==> src/rtl/decode_pkg.sv <==
// Shared definitions for the decode stage: opcode encodings, control-bit positions
// and the immediate-extension / control-ROM helpers.
package decode_pkg;

   localparam logic [3:0] OPC_NOP  = 4'h0;
   localparam logic [3:0] OPC_ADD  = 4'h1;
   localparam logic [3:0] OPC_SUB  = 4'h2;
   localparam logic [3:0] OPC_AND  = 4'h3;
   localparam logic [3:0] OPC_OR   = 4'h4;
   localparam logic [3:0] OPC_XOR  = 4'h5;
   localparam logic [3:0] OPC_ADDI = 4'h6;
   localparam logic [3:0] OPC_LDI  = 4'h7;
   localparam logic [3:0] OPC_LD   = 4'h8;
   localparam logic [3:0] OPC_ST   = 4'h9;
   localparam logic [3:0] OPC_BEQ  = 4'hA;
   localparam logic [3:0] OPC_JMP  = 4'hB;
   localparam logic [3:0] OPC_HALT = 4'hF;

   localparam int CTRL_W         = 6;
   localparam int CTRL_REG_WRITE = 5;
   localparam int CTRL_USES_RS1  = 4;
   localparam int CTRL_USES_RS2  = 3;
   localparam int CTRL_IS_IMM    = 2;
   localparam int CTRL_IS_BRANCH = 1;
   localparam int CTRL_ILLEGAL   = 0;

   function automatic logic [63:0] ext_imm(input logic [63:0] imm, input int imm_w,
                                           input logic sext);
      logic [63:0] mask;
      logic        sign;
      mask = ~(~64'd0 << imm_w);
      sign = sext & (|((imm >> (imm_w - 1)) & 64'd1));
      return sign ? (imm | ~mask) : (imm & mask);
   endfunction

   // Bit order {reg_write, uses_rs1, uses_rs2, is_imm, is_branch, illegal}.
   function automatic logic [CTRL_W-1:0] ctrl_rom(input logic [3:0] opc);
      case (opc)
         OPC_NOP, OPC_HALT:                        return 6'b000000;
         OPC_ADD, OPC_SUB, OPC_AND, OPC_OR, OPC_XOR: return 6'b111000;
         OPC_ADDI, OPC_LD:                         return 6'b110100;
         OPC_LDI:                                  return 6'b100100;
         OPC_ST:                                   return 6'b011100;
         OPC_BEQ:                                  return 6'b011110;
         OPC_JMP:                                  return 6'b000110;
         default:                                  return 6'b000001;
      endcase
   endfunction

endpackage

==> src/rtl/decode_scoreboard.sv <==
// Register busy tracker: set when a writing bundle issues, cleared by writeback,
// and answers "blocked" queries including the bundle still sitting in the output register.
module decode_scoreboard
   import decode_pkg::*;
#(
   parameter int REG_W = 2
) (
   input  logic             clk,
   input  logic             rst_n,
   input  logic             set_en,
   input  logic [REG_W-1:0] set_rd,
   input  logic             clr_en,
   input  logic [REG_W-1:0] clr_rd,
   input  logic             pend_en,
   input  logic [REG_W-1:0] pend_rd,
   input  logic [REG_W-1:0] q_rs1,
   input  logic [REG_W-1:0] q_rs2,
   input  logic [REG_W-1:0] q_rd,
   output logic             blk_rs1,
   output logic             blk_rs2,
   output logic             blk_rd
);

   localparam int NREG = 2 ** REG_W;

   logic [NREG-1:0] busy_d, busy_q;
   logic [NREG-1:0] set_mask_s, clr_mask_s, pend_mask_s, blocked_s;

   // Decode set/clear/pending masks; set is applied after clear so it wins.
   always_comb begin
      set_mask_s  = {NREG{1'b0}};
      clr_mask_s  = {NREG{1'b0}};
      pend_mask_s = {NREG{1'b0}};
      if (set_en) set_mask_s[set_rd] = 1'b1;
      else        set_mask_s = {NREG{1'b0}};
      if (clr_en) clr_mask_s[clr_rd] = 1'b1;
      else        clr_mask_s = {NREG{1'b0}};
      if (pend_en) pend_mask_s[pend_rd] = 1'b1;
      else         pend_mask_s = {NREG{1'b0}};
      busy_d    = (busy_q & ~clr_mask_s) | set_mask_s;
      // Same-cycle writeback bypasses the busy bit.
      blocked_s = (busy_q & ~clr_mask_s) | pend_mask_s;
   end

   assign blk_rs1 = blocked_s[q_rs1];
   assign blk_rs2 = blocked_s[q_rs2];
   assign blk_rd  = blocked_s[q_rd];

   // Busy vector register.
   always_ff @(posedge clk or negedge rst_n) begin
      if (!rst_n) busy_q <= {NREG{1'b0}};
      else        busy_q <= busy_d;
   end

endmodule

==> src/rtl/decode_stage.sv <==
// Registered instruction-decode stage: field split, immediate extension, control ROM,
// scoreboard hazard stall and a single valid/ready output register.
module decode_stage
   import decode_pkg::*;
#(
   parameter int INSTR_W  = 16,
   parameter int OPC_W    = 4,
   parameter int REG_W    = 2,
   parameter int IMM_W    = 8,
   parameter int DATA_W   = 16,
   parameter int IMM_SEXT = 0
) (
   input  logic               clk,
   input  logic               rst_n,
   input  logic               in_valid,
   input  logic [INSTR_W-1:0] in_instr,
   output logic               in_ready,
   output logic               out_valid,
   input  logic               out_ready,
   output logic [OPC_W-1:0]   out_opcode,
   output logic [REG_W-1:0]   out_rd,
   output logic [REG_W-1:0]   out_rs1,
   output logic [REG_W-1:0]   out_rs2,
   output logic [DATA_W-1:0]  out_imm,
   output logic [CTRL_W-1:0]  out_ctrl,
   input  logic               wb_valid,
   input  logic [REG_W-1:0]   wb_rd,
   input  logic               flush,
   output logic               halted
);

   if (INSTR_W < OPC_W + 3 * REG_W || IMM_W > INSTR_W - OPC_W - REG_W ||
       DATA_W < IMM_W || DATA_W > 64 || OPC_W < 4) begin : g_bad_params
      $error("decode_stage: illegal parameter combination");
   end

   logic [OPC_W-1:0]  opc_s;
   logic [31:0]       opc_wide_s;
   logic [REG_W-1:0]  rd_s, rs1_s, rs2_s;
   logic [IMM_W-1:0]  imm_raw_s;
   logic [DATA_W-1:0] imm_s;
   logic [CTRL_W-1:0] ctrl_s;
   logic              is_halt_s, hazard_s, in_ready_s, accept_s;
   logic              blk_rs1_s, blk_rs2_s, blk_rd_s, busy_set_s;

   logic               out_valid_d, out_valid_q, halted_d, halted_q;
   logic [OPC_W-1:0]   out_opcode_d, out_opcode_q;
   logic [REG_W-1:0]   out_rd_d, out_rd_q, out_rs1_d, out_rs1_q, out_rs2_d, out_rs2_q;
   logic [DATA_W-1:0]  out_imm_d, out_imm_q;
   logic [CTRL_W-1:0]  out_ctrl_d, out_ctrl_q;

   assign opc_s     = in_instr[INSTR_W-1 -: OPC_W];
   assign rd_s      = in_instr[INSTR_W-OPC_W-1 -: REG_W];
   assign rs1_s     = in_instr[INSTR_W-OPC_W-REG_W-1 -: REG_W];
   assign rs2_s     = in_instr[INSTR_W-OPC_W-2*REG_W-1 -: REG_W];
   assign imm_raw_s = in_instr[IMM_W-1:0];
   assign imm_s     = DATA_W'(ext_imm(64'(imm_raw_s), IMM_W, IMM_SEXT != 0));

   // Control ROM; opcodes beyond 4'hF only exist for wider OPC_W and are illegal.
   always_comb begin
      opc_wide_s = 32'(opc_s);
      if (opc_wide_s > 32'd15) ctrl_s = 6'b000001;
      else                     ctrl_s = ctrl_rom(opc_wide_s[3:0]);
   end
   assign is_halt_s = (opc_wide_s == 32'(OPC_HALT));

   assign hazard_s   = in_valid & ((ctrl_s[CTRL_USES_RS1]  & blk_rs1_s) |
                                   (ctrl_s[CTRL_USES_RS2]  & blk_rs2_s) |
                                   (ctrl_s[CTRL_REG_WRITE] & blk_rd_s));
   assign in_ready_s = ~flush & ~halted_q & ~hazard_s & (~out_valid_q | out_ready);
   assign accept_s   = in_valid & in_ready_s;
   assign busy_set_s = out_valid_q & out_ready & ~flush & out_ctrl_q[CTRL_REG_WRITE];

   decode_scoreboard #(.REG_W(REG_W)) u_sb (
      .clk     (clk),
      .rst_n   (rst_n),
      .set_en  (busy_set_s),
      .set_rd  (out_rd_q),
      .clr_en  (wb_valid),
      .clr_rd  (wb_rd),
      .pend_en (out_valid_q & out_ctrl_q[CTRL_REG_WRITE]),
      .pend_rd (out_rd_q),
      .q_rs1   (rs1_s),
      .q_rs2   (rs2_s),
      .q_rd    (rd_s),
      .blk_rs1 (blk_rs1_s),
      .blk_rs2 (blk_rs2_s),
      .blk_rd  (blk_rd_s)
   );

   // Output register next state: accept loads, flush or drain empties, otherwise hold.
   always_comb begin
      out_valid_d  = out_valid_q;
      out_opcode_d = out_opcode_q;
      out_rd_d     = out_rd_q;
      out_rs1_d    = out_rs1_q;
      out_rs2_d    = out_rs2_q;
      out_imm_d    = out_imm_q;
      out_ctrl_d   = out_ctrl_q;
      halted_d     = halted_q | (accept_s & is_halt_s);
      if (accept_s) begin
         out_valid_d  = 1'b1;
         out_opcode_d = opc_s;
         out_rd_d     = rd_s;
         out_rs1_d    = rs1_s;
         out_rs2_d    = rs2_s;
         out_imm_d    = imm_s;
         out_ctrl_d   = ctrl_s;
      end else if (flush || (out_valid_q && out_ready)) begin
         out_valid_d = 1'b0;
      end else begin
         out_valid_d = out_valid_q;
      end
   end

   // Output and halt registers.
   always_ff @(posedge clk or negedge rst_n) begin
      if (!rst_n) begin
         out_valid_q  <= 1'b0;
         halted_q     <= 1'b0;
         out_opcode_q <= {OPC_W{1'b0}};
         out_rd_q     <= {REG_W{1'b0}};
         out_rs1_q    <= {REG_W{1'b0}};
         out_rs2_q    <= {REG_W{1'b0}};
         out_imm_q    <= {DATA_W{1'b0}};
         out_ctrl_q   <= {CTRL_W{1'b0}};
      end else begin
         out_valid_q  <= out_valid_d;
         halted_q     <= halted_d;
         out_opcode_q <= out_opcode_d;
         out_rd_q     <= out_rd_d;
         out_rs1_q    <= out_rs1_d;
         out_rs2_q    <= out_rs2_d;
         out_imm_q    <= out_imm_d;
         out_ctrl_q   <= out_ctrl_d;
      end
   end

   assign in_ready   = in_ready_s;
   assign out_valid  = out_valid_q;
   assign halted     = halted_q;
   assign out_opcode = out_opcode_q;
   assign out_rd     = out_rd_q;
   assign out_rs1    = out_rs1_q;
   assign out_rs2    = out_rs2_q;
   assign out_imm    = out_imm_q;
   assign out_ctrl   = out_ctrl_q;

endmodule

==> config.mk <==
export PLATFORM = asap7
export DESIGN_NAME = decode_stage
export DESIGN_NICKNAME = d
export VERILOG_FILES = /design/src/rtl/decode_pkg.sv /design/src/rtl/decode_scoreboard.sv /design/src/rtl/decode_stage.sv
export SDC_FILE = /design/constraint.sdc
export NUM_CORES = 1
export LEC_CHECK = 0
export BUFFER_PORTS_ARGS = -buffer_cell BUFx2_ASAP7_75t_R
export CAP_MARGIN = 5
export CELL_PAD_IN_SITES_DETAIL_PLACEMENT = 1
export CELL_PAD_IN_SITES_GLOBAL_PLACEMENT = 1
export CORE_ASPECT_RATIO = 0.7
export CORE_UTILIZATION = 35
export CORNER = TC
export DETAILED_ROUTE_END_ITERATION = 12
export PLACE_DENSITY_LB_ADDON = 0.12
export SETUP_SLACK_MARGIN = 5.0
export SYNTH_ARGS = -nofsm -noshare
export SYNTH_HDL_FRONTEND = slang
export SYNTH_SLANG_ARGS = --single-unit
==> constraint.sdc <==
# times in ps, capacitances in fF
create_clock -name clk -period 380 [get_ports clk]
set_clock_uncertainty 15 [all_clocks]
set_input_delay 19 -clock clk [delete_from_list [all_inputs] [get_ports clk]]
set_output_delay 19 -clock clk [all_outputs]
set_load 5 [all_outputs]
==> impl_metrics.toml, run 1 <==
[outcome]
result_of_the_run = "finished clean"

[sta]
timing.setup.tns_ps = 0
rsz0062_at_grt = "yes"
timing_max_transition_violations_final = 0
finalSetupViolCount = 0
slew-limit-headroom_pct = 58.96
final.setup.worst_slack_ps = 4.418
finalCriticalPeriod_ps = 375.6
worst_pin_slew_ps = 131.3
timing.final.hold_violations = 0
top_achievable_clock_speed_mhz = 2663
min_period_over_period_pct = 98.84

[drt]
wl_m2_um = 299
m4RoutedLength_um = 54
dr_total_vias = 2208
wire_per_inst_um = 1.791
drtPass1Iterations = 3
vias_per_cell = 6.066
drtIter0Drc = 56
routed_wl_um = 652
route.m3.wl_um = 267
drc_errors = 0
drtAntennaViolNets = 0

[setup_path]
timing_worst_setup_path_type = "flip-flop to output pin"
series_of_cell_instances_along_the_critical_path = "BUFx3 -> AND2x4 -> AND2x4 -> OR3x1 -> AO33x2 -> OR4x1 -> AOI21x1 -> BUFx3"
worst_path_max_delay_cell = "DFFASRHQNx1"
critical_path_arrival_ps = 342
critical_path_required_ps = 346
path_max_fanout = 4
rrSetupSlack_ps = 18
worstPathBufferInverterCount = 2
worstSetupEndpointType = "output pin"
worstSetupStartpointType = "flip-flop"
timing.critical_path.slowest_cell_delay_ps = 71
critical_path.top_delay_family = "simple AND/OR/NAND/NOR gates"

[power_and_ir_drop]
power_density_mw_per_mm2 = 10860
cellLeakagePower_nw = 25.28
worst_ir_drop_vdd_uv = 3239

[final_layout]
post_layout_nonfiller_instances = 364
regArea_um2 = 10.61
postLayoutCellArea_um2 = 35.69
nFillCells = 534
final_net_count = 338
multiInputGateArea_um2 = 12.54
final_layout_size_suffix_gt1_share_pct = 46.79
final_antenna_diode_count = 0
area_delta_synth_final_pct = 33.41
post-route-util_pct = 48.78

[floorplanning]
floorplan.initialDensity_pct = 36.57
rows = 26
die_w_um = 12.45
die_y_um = 9.314
core_area_um2 = 73.16
floorplan.die_area_um2 = 116.0
design.portCount = 59

[logic_synthesis]
synth.largest_area_cell = "DFFASRHQNx1"
yosys_warnings = 1
syn-mean-instance-area_um2 = 0.1338
synth_top_cells_by_count = "INVx1, DFFASRHQNx1, OR4x1"
postSynth.asyncResetShare_pct = 100.0
synthesis.instances = 200
synth.yosys.seq_area_share_pct = 39.67
synth_cell_types = 30
synth_top_area_cells = "DFFASRHQNx1, OR4x1, OA21x2"
yosys.area.top_type_share_pct = 39.67
syn-cell-area_um2 = 26.75
synthFlopType = "DFFASRHQNx1"
synth_seq_cells = 28
synth.most_common_cell = "INVx1"

[run]
maxCapViolations = 0

[cts]
path_clk_slew_ps = 47
cts-root-buf = "BUFx2"
cts_tree = "done"
clk_latency_ps = 52
max-clock-path-buffers = 2
cts-htree-levels = 1
cts_buffers = 3
cts_sinks = 28

[global_routing]
overflow = 0
grt_pass1_wl_um = 1046
vias_in_the_first_global_route = 2141
grt_use_total_pct = 7.018
grt_start_max_net_pins = 29

[place]
placedInstanceArea_um2 = 31.81
place.gp.congestion = 0.5438
dp_hpwl_um = 475.7
place.port_buffers = 50
dpl.cell_count = 322
detailedPlace.worstSlack_ps = 5.172

[min_path]
worst_min_delay_path_class = "input port to flip-flop"
-- worst min-delay path, cell delays in order --
cell	delay [ps]
BUFx2	22
OR4x1	35
OA21x2	18
-- logic make-up (layout without fill, tap and decap cells) --
family | count (synthesis) | count (layout) | share of synthesized area, %
AOI/OAI and AO/OA | 44 | 44 | 19.89
xor gates and xnor gates | 1 | 1 | 0.5995
buffers and inverters | 60 | 137 | 14.99
DFF | 28 | 28 | 39.67
other | 2 | 36 | 0.3270
and+or+nand+nor | 65 | 66 | 24.52
-- flip-flops by register name, indices dropped and copies added (netlist names) --
register / count
out_imm: 6
out_ctrl: 6
out_rs2: 2
out_valid: 1
out_rd: 2
out_rs1: 2
u_sb.busy_q: 4
out_opcode: 4
halted: 1
-- power by group --
part           switching, W  internal (W)
clock network     0.0000249    0.00000832
logic              0.000129     0.0000947
registers         0.0000112      0.000119
-- path summary, 6_finish.rpt --
check                              from        endpoint  depth (start not counted)
setup / recovery              out_rd[1]        in_ready                          8
max in group asynchronous         rst_n      out_rs1[0]                          4
hold reg to reg              out_imm[5]      out_imm[5]                          2
min in group asynchronous         rst_n  u_sb.busy_q[0]                          4
hold / removal             in_instr[13]   out_opcode[1]                          3
setup reg to reg              out_valid     out_ctrl[4]                          8
-- per-stage QoR --
stage               hold WS [ps]  power [W]
finish                     1.833  0.0003874
global placement           30.12  0.0003346
floorplan                 -17.16  0.0002863
global route              0.9335  0.0004026
detailed placement         31.53  0.0003359
CTS                       0.8246  0.0003874
-- metal layers --
| metal | global-route usage (%) | part of all wire [%] | vias to the layer above |
|---|---|---|---|
| M5 | 2.208 | 4.9 | 0 |
| M1 | - | - | 858 |
| M3 | 11.93 | 41 | 116 |
| M6 | 0 | 0 | 0 |
| M2 | 17.96 | 46 | 1201 |
| M7 | 0 | 0 | - |
| M4 | 2.554 | 8.3 | 33 |
-- cells in the final DEF, fill, tap and decap left out, drive strengths merged, types with 2 or more instances in the layout --
cell	n
OR4	26
BUF	99
OA31	4
NAND3	3
OA21	21
AO31	2
INV	38
AND4	4
OR3	4
OA211	2
NAND2	8
NOR3	2
DFFASRHQN	28
NOR2	6
TIEHI	28
AND2	7
AO21	8
AOI21	3
TIELO	8
AND3	6
-- area by class of cell --
cell class | instances | share of cell area, %
Tap cell | 52 | 4.248
Multi-Input combinational cell | 111 | 35.13
Tie cell | 36 | 4.412
Timing Repair Buffer | 96 | 21.12
Sequential cell | 28 | 29.74
Clock buffer | 3 | 0.6127
Inverter | 38 | 4.739
-- what timing repair did --
item	in CTS	in global routing
gates resized for setup	7	3
cloned	0	1
pin swaps	7	2
setup buffers	9	1
hold endpoints to repair	48	1
hold buffers	27	1
endpoints found under the setup margin	14	17
Power figures use the tool's default switching activity.
==> inputs of run 2 (changes only) <==
- clock period: 380 -> 310 ps (I/O delays scaled with it)
==> run 2 against run 1 <==
Die area unchanged. Power is 30% higher. Critical endpoint unchanged. Largest power group unchanged. Sequential share of layout area down 2.5 points. Critical path type unchanged. Cell count increased by 8.8%. The flow now finishes with violations (setup timing).
==> impl_metrics.toml, run 2 (synthesized netlist as in run 1, its figures left out) <==
[outcome]
result_of_the_run = "complete, but fails checks"
failing_checks = "setup timing"

[sta]
worst_pin_slew_ps = 133.6
finalSetupViolCount = 25
final.setup.worst_slack_ps = -74.11
slew-limit-headroom_pct = 58.25
timing.final.hold_violations = 0
top_achievable_clock_speed_mhz = 2603
rsz0062_at_grt = "yes"
timing_max_transition_violations_final = 0
finalCriticalPeriod_ps = 384.1
min_period_over_period_pct = 123.9
hold_slack_ps = 5.402

[drt]
drtIter0Drc = 44
wl_m2_um = 329
drtPass1Iterations = 2
dr_total_vias = 2405
vias_per_cell = 6.073
wire_per_inst_um = 1.859
route.m3.wl_um = 300
drc_errors = 0
drtAntennaViolNets = 0
routed_wl_um = 736
m4RoutedLength_um = 69

[setup_path]
critical_path.top_delay_family = "simple AND/OR/NAND/NOR gates"
timing.critical_path.slowest_cell_delay_ps = 76
critical_path_arrival_ps = 354
worstReg2RegEnd = "out_imm[2]"
worstSetupEndpointType = "output pin"
worstSetupStartpointType = "flip-flop"
reg2reg_depth = 10
critical_path_required_ps = 280
worst_path_max_delay_cell = "DFFASRHQNx1"
critical_path.endpoint = "in_ready"
path_common_cell = "BUFx3"
rrSetupSlack_ps = -56
path_max_fanout = 6
crit-reg2reg-launch = "out_ctrl[5]"
series_of_cell_instances_along_the_critical_path = "BUFx3 -> NOR2x2 -> AND3x2 -> OR3x1 -> AO33x2 -> OR4x1 -> AOI21x1 -> BUFx3"
critical_path.startpoint = "out_ctrl[5]"
count_of_cell_instances_traversed_by_the_critical_path = 8
worstPathBufferInverterCount = 2
timing_worst_setup_path_type = "flip-flop to output pin"

[cts]
clk_latency_ps = 54
cts-root-buf = "BUFx2"
max-clock-path-buffers = 2
path_clk_slew_ps = 51
cts_buffers = 3
cts_tree = "done"
cts-htree-levels = 1
cts_sinks = 28

[final_layout]
final_net_count = 369
final_layout_size_suffix_gt1_share_pct = 51.74
final_antenna_diode_count = 0
regArea_um2 = 10.61
nFillCells = 556
post_layout_nonfiller_instances = 396
post-route-util_pct = 53.29
multiInputGateArea_um2 = 12.13
mostFrequentLayoutCells = "BUFx2, INVx1, BUFx3"
final_common_cell = "BUFx2"
area_delta_synth_final_pct = 45.72

[power_and_ir_drop]
p_total_w = 0.0005054
power_density_mw_per_mm2 = 12960
worst_ir_drop_vdd_uv = 3299
cellLeakagePower_nw = 31.25

[floorplanning]
die_y_um = 9.314
rows = 26
design.portCount = 59
floorplan.initialDensity_pct = 36.57
die_w_um = 12.45
floorplan.die_area_um2 = 116.0
core_area_um2 = 73.16

[place]
place.port_buffers = 50
dpl.cell_count = 347
dp_hpwl_um = 522
place.gp.congestion = 0.5447
detailedPlace.worstSlack_ps = -24.60

[global_routing]
vias_in_the_first_global_route = 2380
global_route.usage.m3_pct = 12.97
globalRoute.busiestLayer = "M2"
grt_pass1_wl_um = 1117
overflow = 0
grt_start_max_net_pins = 29
grt_use_total_pct = 7.562
gr-usage-m4_pct = 2.974
gr-usage-m2_pct = 18.83

[min_path]
worst_min_delay_path_class = "input port to async pin"

[run]
maxCapViolations = 0
run 2: worst min path at each step:
stage	from	end	cells after the start	slack [ps]
floorplan	rst_n	halted	0	-21
global placement	rst_n	u_sb.busy_q[1]	1	27
detailed placement	rst_n	u_sb.busy_q[1]	1	27
CTS	in_instr[2]	out_imm[2]	4	4
global route	in_instr[1]	out_imm[1]	4	4
finish	rst_n	u_sb.busy_q[1]	4	5
run 2: metal layers:
layer	share of wire, %	up-vias
M1	-	920
M2	45	1313
M3	41	135
M4	9.4	37
M5	5.0	0
M6	0	0
M7	0	-
run 2: worst min-delay path, stage by stage:
cell   delay [ps]
BUFx2          13
BUFx2          16
BUFx2          15
BUFx2          59
run 2: layout make-up:
class                      count  share of cell area, %
sequential                    28                  27.23
tap                           52                  3.889
tie                           36                  4.039
multi-input combinational    110                  31.11
clock inverter                 1                 0.1870
inverter                      38                  4.338
clock buffer                   3                 0.5610
timing repair buffer         128                  28.65
run 2: per-stage QoR:
step | setup TNS, ps | cell area [um2]
floorplan | -493.2 | 28.47
global placement | -508.9 | 34.57
detailed placement | -542.1 | 34.57
CTS | -854.9 | 38.32
global route | -1483 | 38.99
finish | -1325 | 38.99
run 2: what timing repair did:
| action | in CTS | in global routing |
|---|---|---|
| hold endpoints to repair | 46 | 0 |
| cloned | 3 | 0 |
| resized for setup | 10 | 8 |
| pin swaps | 17 | 5 |
| setup endpoints to repair | 25 | 25 |
| setup buffers | 7 | 4 |
| hold buffers | 31 | 0 |
run 2: report_power, final:
part,total (W),switching (W),internal [W]
registers,0.000159,0.0000135,0.000146
clock network,0.0000467,0.0000351,0.0000116
logic,0.000299,0.000165,0.000134
total,0.000505,0.000214,0.000292
==> inputs of run 3 (changes only) <==
- CTS_BUF_LIST: not set -> BUFx16f_ASAP7_75t_R
==> run 3 against run 2 <==
The flow finishes with violations (hold timing, setup timing). Power rose by 9.7%. Fmax is 8.1% higher. Setup slack gained 29 ps. Highest routed layer unchanged.
==> impl_metrics.toml, run 3 (synthesized netlist as in run 1, its figures left out) <==
[setup_path]
path_max_fanout = 6
worstReg2RegEnd = "out_opcode[2]"
critical_path.top_delay_family = "simple AND/OR/NAND/NOR gates"
worst_path_max_delay_cell = "DFFASRHQNx1"
critical_path_required_ps = 280
crit-reg2reg-launch = "out_rd[0]"
reg2reg_depth = 9
timing.critical_path.slowest_cell_delay_ps = 64
series_of_cell_instances_along_the_critical_path = "BUFx3 -> NOR2x2 -> AND3x2 -> OR3x1 -> AO33x2 -> OR4x1 -> AOI21x1 -> BUFx3"
critical_path_arrival_ps = 325
worstSetupStartpointType = "flip-flop"
worstPathBufferInverterCount = 2
path_common_cell = "BUFx3"
rrSetupSlack_ps = -37
count_of_cell_instances_traversed_by_the_critical_path = 8
worstSetupEndpointType = "output pin"
timing_worst_setup_path_type = "flip-flop to output pin"

[final_layout]
final_layout_size_suffix_gt1_share_pct = 46.79
final_antenna_diode_count = 0
mostFrequentLayoutCells = "BUFx2, INVx1, BUFx3"
final_net_count = 337
postLayoutCellArea_um2 = 37.12
post-route-util_pct = 50.74
post_layout_nonfiller_instances = 364
area_delta_synth_final_pct = 38.75
final_common_cell = "BUFx2"

[sta]
finalSetupViolCount = 25
final.setup.worst_slack_ps = -45.23
timing.final.hold_violations = 8
slew-limit-headroom_pct = 59.61
top_achievable_clock_speed_mhz = 2815
finalCriticalPeriod_ps = 355.2
timing.setup.tns_ps = -832.6
worst_pin_slew_ps = 129.2
timing_max_transition_violations_final = 0
hold_slack_ps = -2.559
min_period_over_period_pct = 114.6
rsz0062_at_grt = "yes"

[floorplanning]
die_y_um = 9.314
floorplan.initialDensity_pct = 36.57
rows = 26
design.portCount = 59
die_w_um = 12.45
core_area_um2 = 73.16
floorplan.die_area_um2 = 116.0

[place]
detailedPlace.worstSlack_ps = -24.60
place.gp.congestion = 0.5447
dpl.cell_count = 347
dp_hpwl_um = 522
placedInstanceArea_um2 = 34.57
place.port_buffers = 50

[cts]
cts-root-buf = "BUFx16f"
clk_latency_ps = 40
path_clk_slew_ps = 17
max-clock-path-buffers = 2
cts_sinks = 28
cts_buffers = 3
cts_tree = "done"
cts-htree-levels = 1

[drt]
routed_wl_um = 697
drtAntennaViolNets = 0
wire_per_inst_um = 1.915
drtIter0Drc = 51
wl_m2_um = 315
vias_per_cell = 6.170
drtPass1Iterations = 3
route.m3.wl_um = 281
drc_errors = 0
m4RoutedLength_um = 63
dr_total_vias = 2246

[power_and_ir_drop]
power_density_mw_per_mm2 = 14930
worst_ir_drop_vdd_uv = 3977
cellLeakagePower_nw = 29.37

[global_routing]
grt_start_max_net_pins = 29
grt_pass1_wl_um = 1061
overflow = 0
grt_use_total_pct = 7.234
vias_in_the_first_global_route = 2226

[outcome]
result_of_the_run = "complete, but fails checks"
failing_checks = "hold timing, setup timing"

[run]
maxCapViolations = 0

[min_path]
worst_min_delay_path_class = "input port to async pin"
==> run 3: worst max path at each step <==
stage,startpoint,endpoint,slack (ps)
3_5_place_dp,out_rd[0],out_ctrl[5],-25
2_1_floorplan,out_rd[1],in_ready,-28
3_3_place_gp,out_rd[0],out_ctrl[4],-22
6_report,out_ctrl[5],in_ready,-45
4_1_cts,out_ctrl[5],in_ready,-41
5_1_grt,out_ctrl[5],in_ready,-53
==> run 3: power breakdown <==
| group | total [W] | leakage [nW] | switching [W] | internal [W] |
|---|---|---|---|---|
| logic | 0.000284 | 22.8 | 0.000161 | 0.000124 |
| registers | 0.000161 | 4.99 | 0.0000135 | 0.000148 |
| clock network | 0.000109 | 1.61 | 0.0000403 | 0.0000686 |
==> run 3: final cells by class <==
| class | count | area [um2] |
|---|---|---|
| Multi-Input combinational cell | 110 | 12.13 |
| Sequential cell | 28 | 10.61 |
| Fill cell | 542 | 36.04 |
| Clock inverter | 1 | 0.07290 |
| Timing Repair Buffer | 96 | 8.558 |
| Tap cell | 52 | 1.516 |
| Clock buffer | 3 | 0.9623 |
| Inverter | 38 | 1.691 |
| Tie cell | 36 | 1.575 |
==> run 3: repair_timing <==
item,CTS,global route
setup buffers,5,2
hold buffers,4,0
gates resized for setup,12,1
pin swaps,24,13
setup endpoints to repair,25,25
cloned,3,0
endpoints found under the hold margin,29,0
==> run 3: per-stage QoR <==
stage	total power, W	hold WS, ps
after global placement	0.0004372	26.95
final	0.0005544	-2.559
after floorplan	0.0003539	-20.66
after detailed placement	0.0004382	26.74
after global routing	0.0005716	2.087
after CTS	0.0005567	0.1266
==> run 3: layer usage <==
| layer | up-vias | part of all wire, % | track usage [%] |
|---|---|---|---|
| M7 | - | 0 | 0 |
| M6 | 0 | 0 | 0 |
| M5 | 0 | 5.2 | 2.606 |
| M4 | 36 | 9.0 | 2.729 |
| M3 | 120 | 40 | 12.25 |
| M2 | 1234 | 45 | 18.18 |
| M1 | 856 | - | - |
